$ cat config.mk
export PLATFORM = asap7
export DESIGN_NAME = lstm_seq_ctrl_flat
export DESIGN_NICKNAME = d
export VERILOG_FILES = /design/src/rtl/lstm_pkg.sv /design/src/rtl/lstm_seq_ctrl_if.sv /design/src/rtl/lstm_seq_ctrl.sv /design/src/flat_wrapper.sv
export SDC_FILE = /design/constraint.sdc
export NUM_CORES = 1
export LEC_CHECK = 0
export ABC_AREA = 1
export BUFFER_PORTS_ARGS = -buffer_cell BUFx2_ASAP7_75t_R
export CORE_ASPECT_RATIO = 0.8
export CORE_MARGIN = 1
export CORE_UTILIZATION = 55
export CORNER = TC
export DETAILED_ROUTE_END_ITERATION = 6
export PLACE_DENSITY = 0.86
export SETUP_SLACK_MARGIN = 30.0
export SLEW_MARGIN = 10
export SYNTH_ARGS = -nofsm -noshare
export SYNTH_HDL_FRONTEND = slang
export SYNTH_SLANG_ARGS = --single-unit
$ cat constraint.sdc
# times in ps, capacitances in fF
create_clock -name clk -period 711 [get_ports clk]
set_input_delay 177.75 -clock clk [delete_from_list [all_inputs] [get_ports clk]]
set_output_delay 177.75 -clock clk [all_outputs]
set_load 2 [all_outputs]
$ cat src/rtl/lstm_pkg.sv
// lstm_pkg: shared constants, data type and sequencer state encoding for the
// Q6.11 LSTM datapath and its sequencing controller.
//   WIDTH            - data word width (Q6.11, signed)
//   FRAC             - number of fractional bits
//   q6_11_t          - signed Q6.11 data word
//   lstm_seq_state_t - lstm_seq_ctrl FSM states
package lstm_pkg;

  localparam int WIDTH = 18;
  localparam int FRAC  = 11;

  typedef logic signed [WIDTH-1:0] q6_11_t;

  typedef enum logic [2:0] {
    IDLE,
    WAIT_X,
    COMPUTE,
    EMIT,
    DONE
  } lstm_seq_state_t;

endpackage

$ cat src/rtl/lstm_seq_ctrl_if.sv
// lstm_seq_ctrl_if: sample-in and result-out streams of the LSTM sequencer.
//   x_valid/x_ready/x_data           - input sample stream (upstream buffer -> ctrl)
//   out_valid/out_ready/out_h/out_c  - result stream (ctrl -> readout stage)
//   out_last                         - marks the final timestep's result
// Modports:
//   master - controller side (accepts samples, drives results)
//   slave  - environment side (supplies samples, consumes results)
interface lstm_seq_ctrl_if #(
  parameter int WIDTH = 18
);

  logic             x_valid;
  logic             x_ready;
  logic [WIDTH-1:0] x_data;
  logic             out_valid;
  logic             out_ready;
  logic [WIDTH-1:0] out_h;
  logic [WIDTH-1:0] out_c;
  logic             out_last;

  modport master (
    input  x_valid, x_data, out_ready,
    output x_ready, out_valid, out_h, out_c, out_last
  );

  modport slave (
    output x_valid, x_data, out_ready,
    input  x_ready, out_valid, out_h, out_c, out_last
  );

endinterface

$ cat src/rtl/lstm_seq_ctrl.sv
// lstm_seq_ctrl: runs a Q6.11 LSTM cell over seq_len timesteps. Each accepted
// sample is presented to the cell together with the held h/c state; after the
// cell latency the new h/c is captured as state and offered downstream.
//
// Ports:
//   clk, rst            - clock, asynchronous active-high reset
//   start, seq_len      - begin a run of seq_len steps (start sampled in IDLE)
//   init_sel            - 1: load h_init/c_init at start, 0: keep prior state
//   h_init, c_init      - initial hidden / cell state
//   busy, done          - not-IDLE flag, one-cycle end-of-sequence pulse
//   io (master)         - sample-in and result-out streams
//   cell_x/h_prev/c_prev- registered operands to the cell
//   cell_h, cell_c      - cell results
//   step_idx            - current 0-based step
//
// Build option: LSTM_SEQ_LAST_ONLY_EN - when defined, only the final step's
// result is emitted; intermediate steps go straight back to WAIT_X.
//
// state   | meaning
// --------+-----------------------------------------------
// IDLE    | waiting for start
// WAIT_X  | x_ready high, waiting for an input sample
// COMPUTE | cell operands held, counting down cell latency
// EMIT    | result offered on out stream
// DONE    | one-cycle done pulse
module lstm_seq_ctrl #(
  parameter int WIDTH    = 18,
  parameter int CNT_W    = 10,
  parameter int CELL_LAT = 1
) (
  input  logic             clk,
  input  logic             rst,
  input  logic             start,
  input  logic [CNT_W-1:0] seq_len,
  input  logic             init_sel,
  input  logic [WIDTH-1:0] h_init,
  input  logic [WIDTH-1:0] c_init,
  output logic             busy,
  output logic             done,
  lstm_seq_ctrl_if.master  io,
  output logic [WIDTH-1:0] cell_x,
  output logic [WIDTH-1:0] cell_h_prev,
  output logic [WIDTH-1:0] cell_c_prev,
  input  logic [WIDTH-1:0] cell_h,
  input  logic [WIDTH-1:0] cell_c,
  output logic [CNT_W-1:0] step_idx
);

  import lstm_pkg::*;

  localparam int LAT_W = $clog2(CELL_LAT + 1);

  lstm_seq_state_t  state, state_nxt;
  logic [CNT_W-1:0] len_q;
  logic [CNT_W-1:0] step_q;
  logic [LAT_W-1:0] lat_cnt;
  logic [WIDTH-1:0] h_q, c_q;
  logic [WIDTH-1:0] out_h_q, out_c_q;
  logic             is_last;
  logic             x_fire;
  logic             lat_done;
  logic             step_inc;

  // len_q is nonzero whenever is_last is consulted (zero-length runs go straight to DONE)
  assign is_last  = (step_q == len_q - 1'b1);
  assign x_fire   = (state == WAIT_X) && io.x_valid;
  assign lat_done = (state == COMPUTE) && (lat_cnt == '0);

`ifdef LSTM_SEQ_LAST_ONLY_EN
  assign step_inc = lat_done && !is_last;
`else
  assign step_inc = (state == EMIT) && io.out_ready && !is_last;
`endif

  always_ff @(posedge clk or posedge rst) begin
    if (rst) state <= IDLE;
    else     state <= state_nxt;
  end

  always_comb begin
    state_nxt    = state;
    busy         = (state != IDLE);
    done         = (state == DONE);
    io.x_ready   = (state == WAIT_X);
    io.out_valid = (state == EMIT);
    io.out_last  = (state == EMIT) && is_last;
    case (state)
      IDLE:    if (start) state_nxt = (seq_len == '0) ? DONE : WAIT_X;
      WAIT_X:  if (io.x_valid) state_nxt = COMPUTE;
      COMPUTE: begin
        if (lat_cnt == '0) begin
`ifdef LSTM_SEQ_LAST_ONLY_EN
          state_nxt = is_last ? EMIT : WAIT_X;
`else
          state_nxt = EMIT;
`endif
        end
      end
      EMIT:    if (io.out_ready) state_nxt = is_last ? DONE : WAIT_X;
      DONE:    state_nxt = IDLE;
      default: state_nxt = IDLE;
    endcase
  end

  always_ff @(posedge clk or posedge rst) begin
    if (rst) begin
      len_q       <= '0;
      step_q      <= '0;
      lat_cnt     <= '0;
      h_q         <= '0;
      c_q         <= '0;
      cell_x      <= '0;
      cell_h_prev <= '0;
      cell_c_prev <= '0;
      out_h_q     <= '0;
      out_c_q     <= '0;
    end else begin
      if ((state == IDLE) && start) begin
        len_q  <= seq_len;
        step_q <= '0;
        if (init_sel) begin
          h_q <= h_init;
          c_q <= c_init;
        end
      end
      if (x_fire) begin
        cell_x      <= io.x_data;
        cell_h_prev <= h_q;
        cell_c_prev <= c_q;
        lat_cnt     <= LAT_W'(CELL_LAT);
      end else if ((state == COMPUTE) && (lat_cnt != '0)) begin
        lat_cnt <= lat_cnt - 1'b1;
      end
      if (lat_done) begin
        h_q     <= cell_h;
        c_q     <= cell_c;
        out_h_q <= cell_h;
        out_c_q <= cell_c;
      end
      if (step_inc) step_q <= step_q + 1'b1;
    end
  end

  assign io.out_h = out_h_q;
  assign io.out_c = out_c_q;
  assign step_idx = step_q;

endmodule

$ cat src/flat_wrapper.sv
// flat-port wrapper written by rule: the top's interface ports become plain ports
module lstm_seq_ctrl_flat import lstm_pkg::*;
#(
  parameter int WIDTH    = 18,
  parameter int CNT_W    = 10,
  parameter int CELL_LAT = 1
)
  (clk, rst, start, seq_len, init_sel, h_init, c_init, busy, done, cell_x, cell_h_prev, cell_c_prev, cell_h, cell_c, step_idx, io_x_valid, io_x_data, io_out_ready, io_x_ready, io_out_valid, io_out_h, io_out_c, io_out_last);
  lstm_seq_ctrl_if #(.WIDTH(WIDTH)) io_i ();
  input  logic clk;
  input  logic rst;
  input  logic start;
  input  logic [CNT_W-1:0] seq_len;
  input  logic init_sel;
  input  logic [WIDTH-1:0] h_init;
  input  logic [WIDTH-1:0] c_init;
  output logic busy;
  output logic done;
  output logic [WIDTH-1:0] cell_x;
  output logic [WIDTH-1:0] cell_h_prev;
  output logic [WIDTH-1:0] cell_c_prev;
  input  logic [WIDTH-1:0] cell_h;
  input  logic [WIDTH-1:0] cell_c;
  output logic [CNT_W-1:0] step_idx;
  input wire logic [$bits(io_i.x_valid)-1:0] io_x_valid;
  input wire logic [$bits(io_i.x_data)-1:0] io_x_data;
  input wire logic [$bits(io_i.out_ready)-1:0] io_out_ready;
  output wire logic [$bits(io_i.x_ready)-1:0] io_x_ready;
  output wire logic [$bits(io_i.out_valid)-1:0] io_out_valid;
  output wire logic [$bits(io_i.out_h)-1:0] io_out_h;
  output wire logic [$bits(io_i.out_c)-1:0] io_out_c;
  output wire logic [$bits(io_i.out_last)-1:0] io_out_last;
  assign io_i.x_valid = io_x_valid;
  assign io_i.x_data = io_x_data;
  assign io_i.out_ready = io_out_ready;
  assign io_x_ready = io_i.x_ready;
  assign io_out_valid = io_i.out_valid;
  assign io_out_h = io_i.out_h;
  assign io_out_c = io_i.out_c;
  assign io_out_last = io_i.out_last;
  lstm_seq_ctrl #(.WIDTH(WIDTH), .CNT_W(CNT_W), .CELL_LAT(CELL_LAT)) u_core (.clk(clk), .rst(rst), .start(start), .seq_len(seq_len), .init_sel(init_sel), .h_init(h_init), .c_init(c_init), .busy(busy), .done(done), .io(io_i), .cell_x(cell_x), .cell_h_prev(cell_h_prev), .cell_c_prev(cell_c_prev), .cell_h(cell_h), .cell_c(cell_c), .step_idx(step_idx));
endmodule
==> results of run 1 <==
[Yosys cell counts, drive strengths merged]
master       n
DFFASRHQN  150
XOR2        17
AO21       126
TIEHI        1
OA21        52
OR3          4
OAI22        2
AOI21       11
OR4          2
AND3        66
XNOR2        5
OAI21       18
NOR3         3
AND2         6
INV        127
BUF         44
NAND2       80
NOR2        40
AND4         3
AOI211       1
NAND3        4
[cells in the final DEF, fill, tap and decap left out, types with 4 or more instances in the layout]
cell type,Yosys,routed
AO21x1,126,126
XNOR2x2,5,5
INVx1,126,123
DFFASRHQNx1,150,150
OAI21x1,18,18
BUFx10,0,18
BUFx2,40,211
OA21x2,52,52
AND3x1,66,66
AOI21x1,11,11
INVx3,0,4
NOR2x1,37,37
AND2x2,6,6
OR3x1,4,4
TIEHIx1,1,150
NAND2x1,77,77
XOR2x2,16,16
[where the power goes]
| group | switching (W) | internal, W | total [W] |
|---|---|---|---|
| clock | 0.000104 | 0.000125 | 0.000229 |
| combinational | 0.000382 | 0.000319 | 0.000701 |
| sequential | 0.0000721 | 0.000419 | 0.000491 |
[state kept, by name (all words and copies together), names as in the netlist]
| name | flops |
|---|---|
| u_core.io.out_h | 18 |
| u_core.len_q | 10 |
| u_core.h_q | 18 |
| u_core.io.out_c | 18 |
| u_core.cell_c_prev | 18 |
| u_core.step_idx | 10 |
| u_core.cell_x | 18 |
| u_core.state | 3 |
| u_core.c_q | 18 |
| u_core.cell_h_prev | 18 |
| u_core.lat_cnt | 1 |
[final cells by class]
| cell class | instances | area (um2) |
|---|---|---|
| inverter | 127 | 5.64 |
| sequential | 150 | 56.9 |
| clock inverter | 11 | 1.28 |
| timing repair buffer | 215 | 15.9 |
| tie | 150 | 6.56 |
| clock buffer | 21 | 4.02 |
| fill | 1009 | 58.6 |
| tap | 92 | 2.68 |
| multi-input combinational | 440 | 43.0 |
[worst max path at each step]
| stage | start | to | slack (ps) | depth (start not counted) |
|---|---|---|---|---|
| finish | u_core.len_q[1]$_DFFE_PP0P_ | io_out_last | 115 | 8 |
| global route | u_core.len_q[1]$_DFFE_PP0P_ | io_out_last | 101 | 8 |
| CTS | u_core.len_q[1]$_DFFE_PP0P_ | io_out_last | 117 | 8 |
| detailed placement | u_core.len_q[1]$_DFFE_PP0P_ | io_out_last | 208 | 8 |
| global placement | u_core.len_q[1]$_DFFE_PP0P_ | io_out_last | 212 | 8 |
| floorplan | rst | u_core.c_q[0]$_DFFE_PP0P_ | 127 | 1 |
[layer usage]
metal  GRT usage  wire length [um]  vias up
M3         0.195              1010      636
M6             0                 0        0
M5        0.0317                93        0
M4        0.0429               321      111
M2         0.255               807     4294
M7             0                 0        -
M1             -                 -     2950
[cell families after synthesis]
kind of cell           Yosys count
AND/OR/NAND/NOR                208
AO/OA/AOI/OAI                  210
XOR/XNOR                        22
other                            1
flip-flops                     150
buffers and inverters          171
[metrics by stage]
stage,utilization,cells
after floorplan,-,911
after global placement,0.671,1174
after detailed placement,0.671,1174
after CTS,0.699,1206
after global routing,0.699,1206
final,0.699,1206
[worst register-to-register path: stages, from the launching register on]
cell and delay, ps:
DFFASRHQNx1 68, INVx1 19, AND3x1 86, AND2x2 101, INVx2 17, BUFx3 69, NOR2x1 40, AO21x1 20
==> results_dict.tcl, run 1 <==
set metrics [dict create \
    tightest_slew_ps 259 \
    peakVddDrop_mv 4.14 \
    setup_ws_ps 115 \
    timing.setup.tns_ps 0 \
    maxCapViolCount 0 \
    first_iter_violations 216 \
    min_delay_worst_endpoint "u_core.step_idx[2]$_DFFE_PP0P_" \
    syn-mean-instance-area_um2 0.143 \
    final_nets 1207 \
    antennaDiodeCount 0 \
    slowest_delay_ps 92 \
    layout-drive-gt1-share 0.303 \
    fin_hold_ws_ps 62.2 \
    cts_made_buffers 17 \
    die-area_um2 259 \
    rsz0062_at_grt "no" \
    slew_headroom 0.191 \
    slowest_stage "DFFASRHQNx1" \
    cts_setup_buffers 0 \
    hold_viol_final 0 \
    route.vias.total 7991 \
    cts_htree_levels 4 \
    routabilityCongestion 0.556 \
    clkLatencyLatePin_ps 85 \
    timing.final.crit_share 0.839 \
    fmax_ghz 1.68 \
    post-place-ws_ps 208 \
    clk_pin_slew_ps 19 \
    netlist.area_leader.share 0.522 \
    rows 46 \
    wirelength_um 2240 \
    grt_pass1_vias 7284 \
    cts_hold_buf 0 \
    worst_ep_arrival_time_ps 419 \
    via_per_inst 6.63 \
    place_hpwl_um 1650 \
    grtUsageTotal 0.106 \
    ctsResizeCount 0 \
    critPathCaptureType "output port" \
    drc 0 \
    leakage_nw 90.6 \
    area_growth_syn_to_layout_pct 24.8 \
    port_buffers 210 \
    critPathRequiredTime_ps 533 \
    cts_tree "done" \
    cts.sinks 150 \
    grt_overflow_total 0 \
    rrSetupSlack_ps 270 \
    path_class "register to output port" \
    reg2reg_depth 7 \
    skew_ps 6.71 \
    ioPinCount 211 \
    reg2reg_from "u_core.state[0]$_DFFE_PP0P_" \
    synth_compound_area_frac 0.185 \
    path_cells "NAND2x2 -> NOR2x2 -> NAND3x2 -> NAND2x1 -> XOR2x2 -> AND3x1 -> AND4x1 -> BUFx2" \
    syn_inst 762 \
    cp-start-kind "register" \
    die_w_um 17.7 \
    wire_per_inst_um 1.85 \
    yosys.area_share.adder 0 \
    antenna_left 0 \
    timing.critical_path.buf_inv 1 \
    total_power_w 0.00142 \
    start_util 0.560 \
    yosysTopAreaCell "DFFASRHQNx1" \
    fin_crit_ps 596 \
    synthSimpleGateAreaFrac 0.177 \
    cp_max_fo 6 \
    min_from "u_core.step_idx[2]$_DFFE_PP0P_" \
    seq_area_frac_synth 0.522 \
    ys_types 28 \
    synth_area_um2 109 \
    cp_top_family "simple AND/OR/NAND/NOR gates" \
    timing.hold.worst.class "register to register" \
    core-area_um2 194 \
    synth.area.top_cells "DFFASRHQNx1 52%, AO21x1 10%, NAND2x1 6.2%, AND3x1 5.3%, INVx1 5.1%" \
    finalInstanceArea_um2 136 \
    drt_first_pass_iters 4 \
    clk_path_buf_depth 2 \
    grt_start_max_net_pins 84 \
    reg2reg_to "u_core.cell_c_prev[0]$_DFFE_PP0P_" \
    grt_pass1_wl_um 3570 \
    synth.yosys.warnings 1 \
    synth_comb_area_leader "compound AO/OA/AOI/OAI gates" \
    synthXorXnorAreaFrac 0.0325 \
    die_h_um 14.6 \
    postPlaceCellArea_um2 131 \
    ctsRootBufferMaster "BUFx4" \
    hold_depth 1 \
    status "finished clean" \
    yosys_register_bits 150 \
    finalSetupViolations 0 \
    finalMaxSlewViolations 0 \
    power_density_mw_per_mm2 10500 \
]
No activity file was read; power rests on OpenSTA's default activity.
==> inputs of run 2 (changes only) <==
==> constraint.sdc (replaced) <==
# times in ps, capacitances in fF
create_clock -name clk -period 560 [get_ports clk]
set_input_delay 140 -clock clk [delete_from_list [all_inputs] [get_ports clk]]
set_output_delay 140 -clock clk [all_outputs]
set_load 2 [all_outputs]
==> run 2 against run 1 <==
Sequential share of layout area shrank 0.42 points. Critical path depth unchanged. Worst setup slack got worse by 71 ps. Flip-flop and latch count stayed put. Critical endpoint unchanged. Highest routed layer unchanged.
==> results_dict.tcl, run 2 (synthesized netlist as in run 1, its figures left out) <==
set metrics [dict create \
    status "finished clean" \
    finalInstanceArea_um2 137 \
    cts.sinks 150 \
    slew_headroom 0.312 \
    clk_path_buf_depth 2 \
    cp_max_fo 6 \
    ioPinCount 211 \
    cts_tree "done" \
    first_iter_violations 146 \
    leakage_nw 93.3 \
    route.vias.total 7923 \
    antenna_left 0 \
    min_from "u_core.step_idx[2]$_DFFE_PP0P_" \
    ctsRootBufferMaster "BUFx4" \
    layout_commonest_cell "BUFx2" \
    cp-start-kind "register" \
    cp_common_cell "NAND2x1" \
    rows 46 \
    slowest_delay_ps 76 \
    reg2reg_to "u_core.step_idx[8]$_DFFE_PP0P_" \
    p_sw_w 0.000715 \
    reg2reg_depth 10 \
    rrSetupSlack_ps 206 \
    postPlaceCellArea_um2 131 \
    worst_ep_arrival_time_ps 376 \
    rsz0062_at_grt "no" \
    fin_crit_ps 516 \
    via_per_inst 6.51 \
    drt_first_pass_iters 3 \
    skew_ps 5.83 \
    wirelength_um 2270 \
    hold_depth 1 \
    p_sw_frac 0.393 \
    wire_per_inst_um 1.87 \
    min_delay_worst_endpoint "u_core.step_idx[2]$_DFFE_PP0P_" \
    area_growth_syn_to_layout_pct 26.1 \
    routabilityCongestion 0.547 \
    grt_pass1_vias 7297 \
    core-area_um2 194 \
    antennaDiodeCount 0 \
    timing.hold.worst.class "register to register" \
    slowest_stage "DFFASRHQNx1" \
    peakVddDrop_mv 4.98 \
    port_buffers 210 \
    fin_hold_ws_ps 63.5 \
    timing.setup.tns_ps 0 \
    power_density_mw_per_mm2 13300 \
    tightest_slew_ps 220 \
    grtUsageTotal 0.107 \
    critPathRequiredTime_ps 420 \
    finalMaxSlewViolations 0 \
    die_w_um 17.7 \
    final_cell_mix "211 x BUFx2, 150 x DFFASRHQNx1, 150 x TIEHIx1" \
    cts_htree_levels 4 \
    seqPwrFrac 0.341 \
    clk_pin_slew_ps 17 \
    critPathCaptureType "output port" \
    power_frac_clock 0.156 \
    die_h_um 14.6 \
    path_cells "NAND2x1 -> NOR2x1 -> NAND3x2 -> NAND2x1 -> XOR2x2 -> AND3x1 -> AND4x1 -> BUFx2" \
    reg2reg_from "u_core.len_q[2]$_DFFE_PP0P_" \
    hold_viol_final 0 \
    cts_hold_buf 0 \
    finalSetupViolations 0 \
    start_util 0.560 \
    place_hpwl_um 1650 \
    clkLatencyLatePin_ps 84 \
    combPwrFrac 0.503 \
    maxCapViolCount 0 \
    p_int_w 0.00110 \
    timing.final.crit_share 0.921 \
    dr_wl_m3_um 1050 \
    grt_overflow_total 0 \
    grt_start_max_net_pins 88 \
    drc 0 \
    path_class "register to output port" \
    fmax_ghz 1.94 \
    grt_pass1_wl_um 3600 \
    final_nets 1218 \
    cts_made_buffers 17 \
    die-area_um2 259 \
    drt-m2-wl_um 802 \
    total_power_w 0.00182 \
    m4_length_um 318 \
    layout-drive-gt1-share 0.310 \
]
==> run 2: cell type report <==
cell class	count	area, um2
fill	1031	57.2
sequential	150	56.9
multi-input combinational	440	43.0
timing repair buffer	226	17.4
tie	150	6.56
inverter	127	5.66
clock buffer	20	3.82
tap	92	2.68
clock inverter	12	1.36
==> run 2: repair_timing <==
item,in CTS,in global routing
endpoints found under the setup margin,1,1
setup buffers,2,4
cloned,0,0
pin swaps,0,1
resized for setup,0,1
==> run 2: worst max-delay path: cells and delay by family (launching register included) <==
family / cells / cell delay [ps]
simple gates: 6 / 152
flops: 1 / 76
xor+xnor: 1 / 41
buf+inv: 1 / 23
==> run 2: worst max path at each step <==
stage / startpoint / to / depth (start not counted)
after global placement: u_core.len_q[1]$_DFFE_PP0P_ / io_out_last / 8
final: u_core.len_q[3]$_DFFE_PP0P_ / io_out_last / 8
after detailed placement: u_core.len_q[1]$_DFFE_PP0P_ / io_out_last / 8
after CTS: u_core.len_q[2]$_DFFE_PP0P_ / io_out_last / 8
after floorplan: u_core.len_q[0]$_DFFE_PP0P_ / io_out_last / 8
after global routing: u_core.len_q[3]$_DFFE_PP0P_ / io_out_last / 8
==> run 2: per-layer routing <==
layer,global-route usage,part of all wire,up-vias
M1,-,-,2974
M4,0.0398,0.14,108
M7,0,0,-
M5,0.0336,0.045,0
M3,0.197,0.46,617
M6,0,0,0
M2,0.258,0.35,4224
==> run 2: power by group through the flow <==
stage	logic (W)	clock network (W)	registers, W
6_report	0.000916	0.000284	0.000620
4_1_cts	0.000902	0.000287	0.000621
2_1_floorplan	0.000729	0	0.000615
3_5_place_dp	0.000891	0	0.000632
5_1_grt	0.000960	0.000296	0.000628
3_3_place_gp	0.000881	0	0.000628
==> run 2: stage by stage <==
stage,worst slack [ps],utilization,std cells
3_5_place_dp,94.0,0.673,1177
2_1_floorplan,147,-,911
4_1_cts,32.1,0.701,1211
5_1_grt,30.4,0.706,1217
3_3_place_gp,96.9,0.673,1177
6_report,44.0,0.706,1217
==> inputs of run 3 (changes only) <==
--- a/config.mk
+++ b/config.mk
@@ -7,12 +7,14 @@
 export LEC_CHECK = 0
 export ABC_AREA = 1
 export BUFFER_PORTS_ARGS = -buffer_cell BUFx2_ASAP7_75t_R
+export CELL_PAD_IN_SITES_DETAIL_PLACEMENT = 0
+export CELL_PAD_IN_SITES_GLOBAL_PLACEMENT = 1
 export CORE_ASPECT_RATIO = 0.8
 export CORE_MARGIN = 1
-export CORE_UTILIZATION = 55
+export CORE_UTILIZATION = 43
 export CORNER = TC
 export DETAILED_ROUTE_END_ITERATION = 6
-export PLACE_DENSITY = 0.86
+export PLACE_DENSITY = 0.85
 export SETUP_SLACK_MARGIN = 30.0
 export SLEW_MARGIN = 10
 export SYNTH_ARGS = -nofsm -noshare
==> run 3 against run 2 <==
Die area rose by 24%. Sequential power barely moved. Global-route usage fell by 1.7 points. Clock skew rose by 0.58 ps. Worst hold slack got worse by 1.5 ps. Via count fell by 0.57%. Wire length rose by 5.1%. Cell count rose by 1.1%. Largest cell class unchanged.
==> results_dict.tcl, run 3 (synthesized netlist as in run 1, its figures left out) <==
set metrics [dict create \
    timing.final.crit_share 0.924 \
    final_util 0.555 \
    finalMaxSlewViolations 0 \
    rows 52 \
    die-area_um2 321 \
    grtUsageTotal 0.0900 \
    rsz0062_at_grt "no" \
    wirelength_um 2390 \
    total_power_w 0.00183 \
    grt_overflow_total 0 \
    tightest_slew_ps 259 \
    layout_commonest_cell "BUFx2" \
    antenna_left 0 \
    path_cells "NAND2x1 -> NOR2x1 -> NAND3x2 -> NAND2x1 -> XOR2x2 -> AND3x1 -> AND4x1 -> BUFx2" \
    die_h_um 16.2 \
    fin_hold_ws_ps 62.0 \
    status "finished clean" \
    timing.setup.tns_ps 0 \
    grt_start_max_net_pins 73 \
    final_nets 1219 \
    via_per_inst 6.40 \
    fin_crit_ps 517 \
    cts_htree_levels 4 \
    fmax_ghz 1.93 \
    power_density_mw_per_mm2 13200 \
    reg2reg_from "u_core.state[0]$_DFFE_PP0P_" \
    cp_common_cell "NAND2x1" \
    reg2reg_to "u_core.cell_c_prev[6]$_DFFE_PP0P_" \
    clk_path_buf_depth 2 \
    cp-start-kind "register" \
    worst_ep_arrival_time_ps 377 \
    port_buffers 210 \
    rrSetupSlack_ps 179 \
    antennaDiodeCount 0 \
    maxCapViolCount 0 \
    cts_made_buffers 17 \
    drc 0 \
    cp_top_family "simple AND/OR/NAND/NOR gates" \
    skew_ps 6.41 \
    ioPinCount 211 \
    finalSetupViolations 0 \
    first_iter_violations 188 \
    layout-drive-gt1-share 0.310 \
    setup_ws_ps 42.8 \
    slew_headroom 0.192 \
    ctsRootBufferMaster "BUFx4" \
    cp_max_fo 6 \
    leakage_nw 92.4 \
    area_growth_syn_to_layout_pct 27.2 \
    core-area_um2 249 \
    place_hpwl_um 1730 \
    clk_pin_slew_ps 19 \
    timing.hold.worst.class "register to register" \
    drt_first_pass_iters 4 \
    reg2reg_depth 7 \
    slowest_stage "DFFASRHQNx1" \
    grt_pass1_wl_um 3670 \
    final_cell_mix "210 x BUFx2, 150 x DFFASRHQNx1, 150 x TIEHIx1" \
    min_delay_worst_endpoint "u_core.step_idx[2]$_DFFE_PP0P_" \
    cts_hold_buf 0 \
    timing.critical_path.buf_inv 1 \
    n_fill_cell 1352 \
    routabilityCongestion 0.557 \
    cts.sinks 150 \
    hold_viol_final 0 \
    clkLatencyLatePin_ps 85 \
    grt_pass1_vias 7116 \
    slowest_delay_ps 76 \
    route.vias.total 7878 \
    die_w_um 19.8 \
    path_class "register to output port" \
    ctsResizeCount 0 \
    post-place-ws_ps 93.1 \
    min_from "u_core.step_idx[2]$_DFFE_PP0P_" \
    cts_tree "done" \
    wire_per_inst_um 1.94 \
    hold_depth 1 \
    peakVddDrop_mv 3.61 \
    critPathCaptureType "output port" \
    start_util 0.437 \
    critPathRequiredTime_ps 420 \
]
[run 3: changes by cell type in the layout (fill, tap and decap cells not counted), moves of 2 or more]
cell | previous run | this run
INVx4 | 6 | 1
BUFx3 | 12 | 16
CKINVDCx6p67 | 0 | 3
BUFx16f | 2 | 0
[run 3: cell type report]
type                            count  area, um2  area share
Timing Repair Buffer              227       16.9       0.122
Clock inverter                     13       2.78      0.0201
Clock buffer                       19       3.78      0.0273
Multi-Input combinational cell    440       43.0       0.310
Sequential cell                   150       56.9       0.410
Tie cell                          150       6.56      0.0474
Inverter                          127       5.64      0.0407
Tap cell                          104       3.03      0.0219
[run 3: worst reg2reg max path, stage by stage (launching register included)]
cell and delay [ps]:
DFFASRHQNx1 69, INVx1 19, AND3x1 89, AND2x2 48
INVx2 38, BUFx3 60, NOR2x1 20, AO21x1 18
[run 3: report_power, final]
group | switching, W | internal, W
Combinational | 0.000492 | 0.000416
Sequential | 0.0000856 | 0.000532
Clock | 0.000149 | 0.000157
[run 3: routing by layer]
metal | GRT usage | vias to the layer above | wire length, um
M5 | 0.0282 | 0 | 109
M4 | 0.0357 | 97 | 290
M3 | 0.160 | 494 | 1020
M6 | 0 | 0 | 0
M1 | - | 2974 | -
M2 | 0.223 | 4313 | 962
M7 | 0 | - | 0
[run 3: timing repair]
action                                  4_1_cts  5_1_grt
setup buffers                                 4        4
endpoints found under the setup margin        1        1
pin swaps                                     0        1
endpoints found under the hold margin         0        0
[run 3: worst max-delay path by stage]
stage | startpoint | to | depth (start not counted)
after floorplan | u_core.len_q[0]$_DFFE_PP0P_ | io_out_last | 8
after global placement | u_core.len_q[1]$_DFFE_PP0P_ | io_out_last | 8
after detailed placement | u_core.len_q[1]$_DFFE_PP0P_ | io_out_last | 8
after CTS | u_core.len_q[1]$_DFFE_PP0P_ | io_out_last | 8
after global routing | u_core.len_q[4]$_DFFE_PP0P_ | io_out_last | 8
final | u_core.len_q[3]$_DFFE_PP0P_ | io_out_last | 8
[run 3: through the flow]
step                std cells  area (um2)
floorplan                 911         115
global placement         1190         131
detailed placement       1190         131
CTS                      1226         138
global route             1230         139
finish                   1230         139
